[config.mk]
export PLATFORM = asap7
export DESIGN_NAME = sel_debounce
export DESIGN_NICKNAME = d
export VERILOG_FILES = /design/src/rtl/sel_debounce.sv
export SDC_FILE = /design/constraint.sdc
export NUM_CORES = 1
export LEC_CHECK = 0
export BUFFER_PORTS_ARGS = -buffer_cell BUFx2_ASAP7_75t_R
export CAP_MARGIN = 20
export CORE_AREA = 0.5 0.5 4.6 4.8
export CORNER = TC
export CTS_BUF_LIST = BUFx4_ASAP7_75t_R
export DETAILED_ROUTE_END_ITERATION = 7
export DIE_AREA = 0 0 5.1 5.3
export PLACE_DENSITY_LB_ADDON = 0.05
export RECOVER_POWER = 25
export SYNTH_ARGS = -nofsm -noshare
export SYNTH_HDL_FRONTEND = slang
export SYNTH_SLANG_ARGS = --single-unit
[constraint.sdc]
# times in ps, capacitances in fF
create_clock -name clk -period 280 [get_ports clk]
set_clock_uncertainty 20 [all_clocks]
set_input_delay 56 -clock clk [delete_from_list [all_inputs] [get_ports clk]]
set_output_delay 56 -clock clk [all_outputs]
set_load 10 [all_outputs]
[src/rtl/sel_debounce.sv]
// Debounces a raw button and toggles the counter's direction select on every accepted press.
// Define SEL_DEBOUNCE_SYNC_EN to put a 2-flop synchronizer in front of the FSM.
module sel_debounce #(
    parameter int unsigned DEBOUNCE_CYCLES = 16,
    parameter int unsigned CNT_W           = 5,
    parameter logic        SEL_RESET       = 1'b1
) (
    input  logic clk,
    input  logic rst_n,
    input  logic btn_i,
    output logic sel_o,
    output logic stable_o,
    output logic press_o
);

    // state     | meaning
    // IDLE      | debounced level low, button released
    // WAIT_HIGH | button seen high, counting consecutive high samples
    // PRESSED   | debounced level high, button held
    // WAIT_LOW  | button seen low, counting consecutive low samples
    typedef enum logic [1:0] {
        IDLE      = 2'd0,
        WAIT_HIGH = 2'd1,
        PRESSED   = 2'd2,
        WAIT_LOW  = 2'd3
    } state_t;

    localparam logic [CNT_W-1:0] CNT_ONE  = CNT_W'(1);
    localparam logic [CNT_W-1:0] CNT_LAST = CNT_W'(DEBOUNCE_CYCLES - 1);

    logic btn_s;

`ifdef SEL_DEBOUNCE_SYNC_EN
    logic sync_q1;
    logic sync_q2;

    always_ff @(posedge clk) begin
        if (!rst_n) begin
            sync_q1 <= 1'b0;
            sync_q2 <= 1'b0;
        end else begin
            sync_q1 <= btn_i;
            sync_q2 <= sync_q1;
        end
    end

    assign btn_s = sync_q2;
`else
    assign btn_s = btn_i;
`endif

    state_t           state_q, state_d;
    logic [CNT_W-1:0] cnt_q, cnt_d;
    logic             sel_q, sel_d;
    logic             stable_q, stable_d;
    logic             press_q, press_d;

    always_ff @(posedge clk) begin
        if (!rst_n) begin
            state_q  <= IDLE;
            cnt_q    <= '0;
            sel_q    <= SEL_RESET;
            stable_q <= 1'b0;
            press_q  <= 1'b0;
        end else begin
            state_q  <= state_d;
            cnt_q    <= cnt_d;
            sel_q    <= sel_d;
            stable_q <= stable_d;
            press_q  <= press_d;
        end
    end

    always_comb begin
        state_d  = state_q;
        cnt_d    = cnt_q;
        sel_d    = sel_q;
        stable_d = stable_q;
        press_d  = 1'b0;

        case (state_q)
            IDLE: begin
                if (btn_s) begin
                    state_d = WAIT_HIGH;
                    cnt_d   = CNT_ONE;
                end else begin
                    cnt_d   = '0;
                end
            end
            WAIT_HIGH: begin
                if (!btn_s) begin
                    state_d = IDLE;
                    cnt_d   = '0;
                end else if (cnt_q == CNT_LAST) begin
                    // this edge is the DEBOUNCE_CYCLES-th consecutive high sample
                    state_d  = PRESSED;
                    cnt_d    = '0;
                    stable_d = 1'b1;
                    press_d  = 1'b1;
                    sel_d    = ~sel_q;
                end else begin
                    cnt_d = cnt_q + CNT_ONE;
                end
            end
            PRESSED: begin
                if (!btn_s) begin
                    state_d = WAIT_LOW;
                    cnt_d   = CNT_ONE;
                end else begin
                    cnt_d   = '0;
                end
            end
            WAIT_LOW: begin
                if (btn_s) begin
                    state_d = PRESSED;
                    cnt_d   = '0;
                end else if (cnt_q == CNT_LAST) begin
                    state_d  = IDLE;
                    cnt_d    = '0;
                    stable_d = 1'b0;
                end else begin
                    cnt_d = cnt_q + CNT_ONE;
                end
            end
            default: begin
                state_d = IDLE;
                cnt_d   = '0;
            end
        endcase
    end

    assign sel_o    = sel_q;
    assign stable_o = stable_q;
    assign press_o  = press_q;

endmodule

Word-level counts from Yosys, hierarchy flattened
Cells that the tools add are included.
Word-level totals
  output and inout bits: 3
  input bits: 3
  word-level logic and storage cells: 44
  register bits: 10
Cells by class
  equality and inequality tests: 12
  bitwise gates (word level): 1
  mux-type cells: 19
  reduce and logical (&&, ||, !) cells: 6
  add/subtract/negate cells: 1
Operators by type and width (number)
  $pmux W5 S4: 1
  $mux W5: 3
  $mux W2: 6
  $ne A2 B2 Y1 const B: 6
  $pmux W2 S4: 1
  $mux W1: 7
  $ne A3 B3 Y1 const B: 2
  $reduce_and A3 Y1: 2
  $add A5 B1 Y5 const B: 1
  $eq A5 B4 Y1 const B: 1
  $reduce_and A5 Y1: 1
  $eq A2 B2 Y1 const B: 2
  $reduce_and A4 Y1: 1
  $eq A2 B1 Y1 const B: 1
  $logic_not A2 Y1: 1
  $pmux W1 S2: 1
  $reduce_bool A2 Y1: 1
  $not A1 Y1: 1

Logic depth before layout (Yosys ltp)
Gate-level depths: netlist (run 1).
  word-level depth: 4
  mapped depth: 4
  gate-level depth less buffers: 4

Worst setup path before layout (run 1)
Ideal clock, no wire load.
  path type: register -> register
  from: reg cnt_q[0]
  to: reg sel_q (netlist: sel_o)
  period minus slack after synthesis: 247.3 ps
  required time: 239.9 ps
  library setup time: 20.1 ps
  stages on the path, launching flop included: 5
  buffers on the path: 0
  data arrival time: 207.2 ps
  slack: 32.7 ps
  cell sequence: DFFHQNx1 -> OR4x1 -> OR5x1 -> XNOR2x1 -> NAND2x2
On the way
  word-level cells in the longest chain between the ends: 2
RTL lines
  from (decl): RTL line 53  | logic [CNT_W-1:0] cnt_q, cnt_d;
  from (signal assigned): RTL line 67  | cnt_q <= cnt_d;
  $eq A5 B4 Y1: RTL line 94  | end else if (cnt_q == CNT_LAST) begin
  $reduce_and A3 Y1 (no line)
  to (signal assigned): RTL line 68  | sel_q <= sel_d;
  to (decl): RTL line 54  | logic sel_q, sel_d;
Every way passes these cells.
A chain may end at the register's enable or synchronous reset.

Final worst setup path (run 1)
  from: reg cnt_q[2]
  to: reg press_q (netlist: press_o)
On the way
  word-level cells in the longest chain between the ends: 2
RTL lines
  $eq A5 B4 Y1: RTL line 94
  $mux W1: RTL line 94
  to (signal assigned): RTL line 70  | press_q <= press_d;
  to (decl): RTL line 56  | logic press_q, press_d;
Every way passes these cells.

==> impl_metrics.yaml, run 1 <==
floorplan:
  die_h_um: 5.30
  core_area_sq_um: 16.4
  fp.dieW_um: 5.10
  dieArea_sq_um: 27.0
  start_util_pct: 36.0
  io_pins: 6
  rows: 15
grt:
  grt_pass1_wl_um: 151
  grt_pass1_vias: 392
  grt_usage_pct: 4.77
  gr-total-overflow: 0
  grt_max_degree: 8
timing:
  period_minus_slack_ps: 239
  tns_ps: 0
  setup_ws_ps: 41.2
  slew_headroom_pct: 84.3
  fin_hold_ws_ps: 7.15
  drv_slew: 0
  setup_viol: 0
  timing.fmax_mhz: 4190
  finalCritPeriodShare_pct: 85.3
  grt_setup_unrepaired: "false"
  hold_violations: 0
  tightest_slew_ps: 50.1
worst_setup_path:
  cp_slowest_cell: "DFFHQNx1"
  crit_buf_inv: 1
  ff2ff_setup_slack_ps: 41
  cp-start-kind: "flop"
  worst_path_largest_cell_delay_ps: 62
  cp_top_family: "simple AND/OR/NAND/NOR gates"
  path_cells: "OR4x1 > OR3x2 > INVx1 > AND4x2"
  crit_fanout: 5
  critPathCaptureType: "flop"
  cp_data_arrival_time_ps: 254
  crit_type: "reg2reg"
  cp_data_required_time_ps: 296
power:
  clock_power_share_pct: 43.1
  total_power_uw: 82.4
  p_sw_share_pct: 21.4
  powerDensity_nw_per_um2: 10700
  ir_drop_uv: 2220
  p_switching_uw: 17.7
  comb_power_share_pct: 4.5
  leakage_uw: 0.00659
  p_seq_share_pct: 52.4
  p_int_uw: 64.7
routing:
  wl_m3_um: 41
  wl_m4_um: 2
  vias: 361
  drt_iter0_drc: 0
  dr.pass1.iters: 1
  wl_per_cell_um: 0.976
  ant_nets: 0
  wl_um: 81
  drc: 0
  viasPerCell: 4.35
  wl_m2_um: 35
cts:
  postCtsHoldBufs: 0
  clockBufferDepth: 2
  cts.clk_slew.worst_paths_ps: 16
  htreeDepth: 1
  cts_setup_buffers: 0
  cts.sinks: 10
  post_cts_resized: 0
  numCtsBuffers: 3
  clock_latency_ps: 47
  cts_root_buf: "BUFx4"
  cts_tree: "done"
yosys:
  synth-simple-area-share_pct: 24.9
  synth_nets: 45
  synth.avg_cell_area_sq_um: 0.141
  ys_seq_area_share_pct: 49.4
  yosys.area.top_type_share_pct: 49.4
  synth_comb_area_leader: "simple AND/OR/NAND/NOR gates"
  syn-cell-area_sq_um: 5.91
  synth_area_leaders: "DFFHQNx1 49%, AND3x1 7.4%, INVx1 5.9%"
  synth_xor_xnor_area_share_pct: 8.40
  synthesis.instances: 42
  synth_cell_types: 18
  yosys.area_share.adder_pct: 0
  synth_compound_area_share_pct: 11.4
  ys_ff_latch: 10
  yosys_warnings: 1
  synth_top_area_cell: "DFFHQNx1"
finish:
  final_common_cell: "DFFHQNx1"
  fill_cells: 88
  design_area_sq_um: 7.68
  ff_latch_area_sq_um: 2.92
  mostFrequentLayoutCells: "10 x DFFHQNx1, 8 x INVx1, 5 x AND3x1, 5 x BUFx2, 3 x BUFx4"
  drive_above_1_share_pct: 39.6
  syn_to_final_growth_pct: 30.1
  num-nets-final: 57
  diodes: 0
  multiInputGateArea_sq_um: 2.64
status:
  status: "finished, final reports clean"
hold_path:
  hold_class: "in2reg"
place:
  place_ws_ps: 37.3
  portBuffers: 5
  gp_congestion: 0.480
  dp_hpwl_um: 65.6
  place_area_sq_um: 7.32
run:
  cap_violations: 0
[cells by family (layout without fill, tap and decap cells)]
family	after synthesis	in the layout
AOI/OAI and AO/OA	6	6
xor gates and xnor gates	3	3
buffers and inverters	8	19
DFF	10	10
and+or+nand+nor	15	15
[Yosys cell counts]
cell	instances
OA21x2	2
XNOR2x2	1
NAND2x2	1
OR3x1	1
NAND2x1	2
XOR2x2	1
AOI21x1	1
OR3x2	1
OAI21x1	1
OR4x1	2
XNOR2x1	1
INVx1	8
OA211x2	2
AND2x2	1
AND3x1	5
AND4x2	1
OR5x1	1
DFFHQNx1	10
[area by class of cell]
cell class              instances  share of cell area, %
flip-flops and latches         10                   38.0
multi-input cells              24                   34.3
clock buffers                   3                   3.98
clock inverters                 1                  0.759
inverters                       8                   4.55
well taps                      30                   11.4
repair buffers                  7                   7.02
[state kept, by name (all words and copies together), names as in the netlist]
name,cells
press_o,1
stable_o,1
state_q,2
cnt_q,5
sel_o,1
[routing by layer]
metal	part of all wire (%)	up-vias	GRT usage [%]
M1	-	161	-
M2	43	187	10.7
M3	51	8	8.45
M4	2.5	5	2.12
M5	2.5	0	2.50
M6	0	0	0
M7	0	-	0
[power by group through the flow]
stage | Clock [uW] | Combinational (uW) | Sequential (uW)
floorplan | 0 | 1.74 | 44.8
global placement | 0 | 3.65 | 44.6
detailed placement | 0 | 3.72 | 44.6
CTS | 35.6 | 3.73 | 43.2
global route | 37.4 | 3.88 | 43.2
finish | 35.5 | 3.69 | 43.2
[final timing paths]
kind	start	cells after the start	to
worst max register to register	cnt_q[2]$_SDFF_PN0_	4	press_o$_SDFF_PN0_
worst min-delay path	rst_n	2	sel_o$_SDFFE_PN1P_
worst min register to register	cnt_q[4]$_SDFF_PN0_	2	cnt_q[4]$_SDFF_PN0_
worst max-delay path	cnt_q[2]$_SDFF_PN0_	4	press_o$_SDFF_PN0_
[metrics by stage]
| stage | utilization (%) | instances |
|---|---|---|
| after floorplan | - | 42 |
| after global placement | 44.6 | 79 |
| after detailed placement | 44.6 | 79 |
| after CTS | 46.8 | 83 |
| after global routing | 46.8 | 83 |
| final | 46.8 | 83 |
No activity file was read; power rests on OpenSTA's default activity.
==> run 2: changes to the inputs <==
MAX_ROUTING_LAYER = M5   (was default)
==> run 2 against run 1 <==
Against the previous run: combinational power shrank 2%; hold slack improved by 0.50 ps; final area fell by 1.1%; non-clock buffer count shrank 1; sequential cell count is the same; register-to-register slack worse by 7 ps; critical path depth unchanged; clock power shrank 1%; global-route usage up 1.2 points; wire length fell by 2.5%; total power down 0.51%; largest cell class unchanged; largest power group unchanged.
==> impl_metrics.yaml, run 2 (synthesis results as in run 1) <==
worst_setup_path:
  cp-startpoint: "cnt_q[1]$_SDFF_PN0_"
  cp_data_required_time_ps: 296
  rr_worst_depth: 4
  cp_top_family: "simple AND/OR/NAND/NOR gates"
  cp_slowest_cell: "DFFHQNx1"
  crit_end: "sel_o$_SDFFE_PN1P_"
  cp_data_arrival_time_ps: 262
  path_cells: "OR4x1 > OR5x1 > XNOR2x1 > NAND2x2"
  crit_fanout: 5
  crit_buf_inv: 0
  ff2ff_setup_slack_ps: 34
  regToRegEndpoint: "sel_o$_SDFFE_PN1P_"
  worst_path_largest_cell_delay_ps: 65
  reg2reg_from: "cnt_q[1]$_SDFF_PN0_"
  crit_type: "reg2reg"
  cp.depth: 4
  critPathCaptureType: "flop"
  cp-start-kind: "flop"
routing:
  viasPerCell: 4.43
  dr.pass1.iters: 2
  dr.max_layer_used: "M5"
  drt_iter0_drc: 4
  wl_per_cell_um: 0.963
  drc: 0
  wl_m4_um: 3
  vias: 363
  ant_nets: 0
  wl_m3_um: 41
  wl_um: 79
  wl_m2_um: 32
grt:
  grt_pass1_wl_um: 142
  gr-total-overflow: 0
  grt_usage_pct: 6.02
  grt_pass1_vias: 378
  grt_max_degree: 8
finish:
  mostFrequentLayoutCells: "10 x DFFHQNx1, 8 x INVx1, 5 x AND3x1, 5 x BUFx2, 3 x BUFx4"
  diodes: 0
  regMostFlops: "cnt_q"
  drive_above_1_share_pct: 38.5
  largest_register_ffs: 5
  final_core_util_pct: 46.3
  syn_to_final_growth_pct: 28.6
  fill_cells: 100
  num-nets-final: 56
  final_common_cell: "DFFHQNx1"
  top_regs: "cnt_q (5), state_q (2)"
floorplan:
  start_util_pct: 36.0
  dieArea_sq_um: 27.0
  io_pins: 6
  fp.dieW_um: 5.10
  die_h_um: 5.30
  core_area_sq_um: 16.4
  rows: 15
cts:
  postCtsHoldBufs: 0
  cts.clk_slew.worst_paths_ps: 16
  post_cts_resized: 0
  htreeDepth: 1
  clockBufferDepth: 2
  cts_tree: "done"
  cts.sinks: 10
  cts_root_buf: "BUFx4"
  clock_latency_ps: 47
  cts_setup_buffers: 0
  numCtsBuffers: 3
power:
  leakage_uw: 0.00638
  powerDensity_nw_per_um2: 10800
  p_int_uw: 64.7
  clock_power_share_pct: 42.8
  p_switching_uw: 17.3
  ir_drop_uv: 2370
  comb_power_share_pct: 4.4
  p_sw_share_pct: 21.1
  p_seq_share_pct: 52.8
place:
  portBuffers: 5
  gp_congestion: 0.506
  dp_hpwl_um: 64.9
timing:
  fin_hold_ws_ps: 7.65
  finalCritPeriodShare_pct: 87.9
  slew_headroom_pct: 84.1
  period_minus_slack_ps: 246
  tightest_slew_ps: 50.8
  tns_ps: 0
  hold_violations: 0
  drv_slew: 0
  setup_viol: 0
  timing.fmax_mhz: 4060
  grt_setup_unrepaired: "false"
status:
  status: "finished, final reports clean"
run:
  cap_violations: 0
hold_path:
  hold_class: "in2reg"
run 2: per-stage QoR:
| stage | instance area (sq um) | setup slack, ps | power, uW | instances |
|---|---|---|---|---|
| finish | 7.60 | 34.0 | 81.9 | 82 |
| global route | 7.60 | 29.5 | 84.1 | 82 |
| detailed placement | 7.23 | 29.6 | 48.2 | 78 |
| floorplan | 5.90 | 32.7 | 46.5 | 42 |
| CTS | 7.60 | 33.8 | 82.6 | 82 |
| global placement | 7.23 | 30.5 | 48.1 | 78 |
run 2: power by group through the flow:
stage	Clock, uW	Sequential [uW]	Combinational (uW)
finish	35.1	43.3	3.61
global route	37.0	43.2	3.83
CTS	35.7	43.3	3.64
detailed placement	0	44.6	3.63
global placement	0	44.6	3.55
floorplan	0	44.8	1.74
run 2: worst min path at each step:
| stage | end | cells past startpoint | start | slack (ps) |
|---|---|---|---|---|
| floorplan | sel_o$_SDFFE_PN1P_ | 1 | rst_n | 31 |
| global placement | cnt_q[4]$_SDFF_PN0_ | 2 | cnt_q[4]$_SDFF_PN0_ | 44 |
| detailed placement | cnt_q[4]$_SDFF_PN0_ | 2 | cnt_q[4]$_SDFF_PN0_ | 45 |
| CTS | sel_o$_SDFFE_PN1P_ | 2 | rst_n | 7 |
| global route | sel_o$_SDFFE_PN1P_ | 2 | rst_n | 8 |
| finish | sel_o$_SDFFE_PN1P_ | 2 | rst_n | 8 |
run 2: per-layer routing:
| metal | track usage [%] | vias to the layer above |
|---|---|---|
| M7 | - | - |
| M6 | - | 0 |
| M5 | 2.83 | 0 |
| M4 | 2.12 | 5 |
| M3 | 8.45 | 10 |
| M2 | 9.51 | 188 |
| M1 | - | 160 |
run 2: final cells by class:
cell class	instances	area [sq um]	share of cell area, %
multi-input cells	24	2.64	34.7
inverters	8	0.350	4.61
repair buffers	6	0.452	5.95
flip-flops and latches	10	2.92	38.4
clock buffers	3	0.306	4.03
clock inverters	1	0.0583	0.768
well taps	30	0.875	11.5
==> run 3: changes to the inputs <==
PLACE_DENSITY_LB_ADDON = default   (was 0.05)
SLEW_MARGIN = 10   (was default)
==> run 3 against run 2 <==
Against the previous run: first-iteration DRC count decreased by 50%; worst setup slack improved by 7.4 ps; final area increased by 0.38%; total power decreased by 3.2%; global-route usage increased by 0.27 points; final cell count unchanged; sequential cell count unchanged; via count unchanged; clock-buffer cell count unchanged; sequential share of layout area decreased by 0.15 points; clock power decreased by 7.7%; critical path depth unchanged; largest cell class unchanged.
==> impl_metrics.yaml, run 3 (synthesis results as in run 1) <==
floorplan:
  start_util_pct: 36.0
  rows: 15
  core_area_sq_um: 16.4
  die_h_um: 5.30
  io_pins: 6
  fp.dieW_um: 5.10
  dieArea_sq_um: 27.0
hold_path:
  hold_class: "in2reg"
  hold_depth: 2
  min_from: "rst_n"
  min_to: "sel_o$_SDFFE_PN1P_"
cts:
  post_cts_resized: 0
  cts_tree: "done"
  cts.clk_slew.worst_paths_ps: 14
  postCtsHoldBufs: 0
  cts_setup_buffers: 0
  cts.sinks: 10
  clockBufferDepth: 2
  htreeDepth: 1
  numCtsBuffers: 3
  clock_latency_ps: 47
  cts_root_buf: "BUFx4"
routing:
  wl_per_cell_um: 0.927
  ant_nets: 0
  drc: 0
  dr.pass1.iters: 2
  viasPerCell: 4.43
  vias: 363
  drt_iter0_drc: 2
  wl_um: 76
worst_setup_path:
  crit_type: "reg2reg"
  cp_data_arrival_time_ps: 254
  cp_data_required_time_ps: 295
  rr_worst_depth: 4
  cp-startpoint: "cnt_q[2]$_SDFF_PN0_"
  critPathCaptureType: "flop"
  ff2ff_setup_slack_ps: 41
  reg2reg_from: "cnt_q[2]$_SDFF_PN0_"
  cp-start-kind: "flop"
  regToRegEndpoint: "sel_o$_SDFFE_PN1P_"
  crit_fanout: 5
power:
  powerDensity_nw_per_um2: 10400
  leakage_uw: 0.00654
  ir_drop_uv: 1860
timing:
  period_minus_slack_ps: 239
  fin_hold_ws_ps: 8.57
  timing.fmax_mhz: 4190
  hold_violations: 0
  drv_slew: 0
  slew_headroom_pct: 84.3
  setup_viol: 0
  grt_setup_unrepaired: "false"
  tns_ps: 0
  finalCritPeriodShare_pct: 85.2
  tightest_slew_ps: 50.4
grt:
  grt_pass1_wl_um: 143
  grt_max_degree: 8
  grt_pass1_vias: 396
  grt_usage_pct: 6.28
  gr-total-overflow: 0
finish:
  fin_cells: 82
  drive_above_1_share_pct: 38.5
  final_core_util_pct: 46.5
  final_common_cell: "DFFHQNx1"
  diodes: 0
  num-nets-final: 57
  syn_to_final_growth_pct: 29.1
  regMostFlops: "cnt_q"
  top_regs: "cnt_q (5), state_q (2)"
  largest_register_ffs: 5
  mostFrequentLayoutCells: "10 x DFFHQNx1, 8 x INVx1, 5 x AND3x1, 5 x BUFx2, 3 x BUFx4"
run:
  cap_violations: 0
status:
  status: "finished, final reports clean"
place:
  portBuffers: 5
  dp.cells: 79
  gp_congestion: 0.511
  dp_hpwl_um: 59.9
-- run 3: cell types whose count changed in the layout (fill, tap and decap cells not counted), sizes merged --
cell	change
INV	-1
BUF	+1
-- run 3: critical path: stages, from the launching register on --
cell	delay, ps
DFFHQNx1	60
OR4x1	51
OR5x1	56
XNOR2x1	28
NAND2x2	12
-- run 3: power by group --
part           switching [uW]  total [uW]  internal [uW]  leakage [uW]
sequential              0.435        43.3           42.9       0.00220
combinational            1.82        3.67           1.85       0.00398
clock                    13.2        32.4           19.2      0.000358
total                    15.4        79.4           63.9       0.00654
-- run 3: stage by stage --
stage / worst slack (ps) / area [sq um] / power, uW
finish: 41.4 / 7.63 / 79.4
CTS: 42.6 / 7.63 / 79.9
global route: 36.8 / 7.63 / 81.8
global placement: 39.2 / 7.32 / 48.2
detailed placement: 38.5 / 7.32 / 48.2
floorplan: 32.7 / 5.90 / 46.5
-- run 3: worst max path at each step --
stage / to / slack (ps) / cells past startpoint
after floorplan: sel_o$_SDFFE_PN1P_ / 33 / 4
after global placement: sel_o$_SDFFE_PN1P_ / 39 / 4
after detailed placement: sel_o$_SDFFE_PN1P_ / 38 / 4
after CTS: sel_o$_SDFFE_PN1P_ / 43 / 4
after global routing: sel_o$_SDFFE_PN1P_ / 37 / 4
final: sel_o$_SDFFE_PN1P_ / 41 / 4
-- run 3: cell type report --
| class | instances | area, sq um |
|---|---|---|
| clock buffer | 3 | 0.306 |
| fill | 100 | 8.78 |
| inverter | 8 | 0.350 |
| multi-input combinational | 24 | 2.64 |
| sequential | 10 | 2.92 |
| tap | 30 | 0.875 |
| timing repair buffer | 7 | 0.539 |
-- run 3: per-layer routing --
metal  wire, um  up-vias  share of wire (%)  GRT usage [%]
M1            -      160                  -              -
M2           34      185                 45           10.5
M3           34       11                 45           7.83
M4            2        7                2.6           1.59
M5            4        0                5.3           4.33
M6            0        0                  0              -
M7            0        -                  0              -
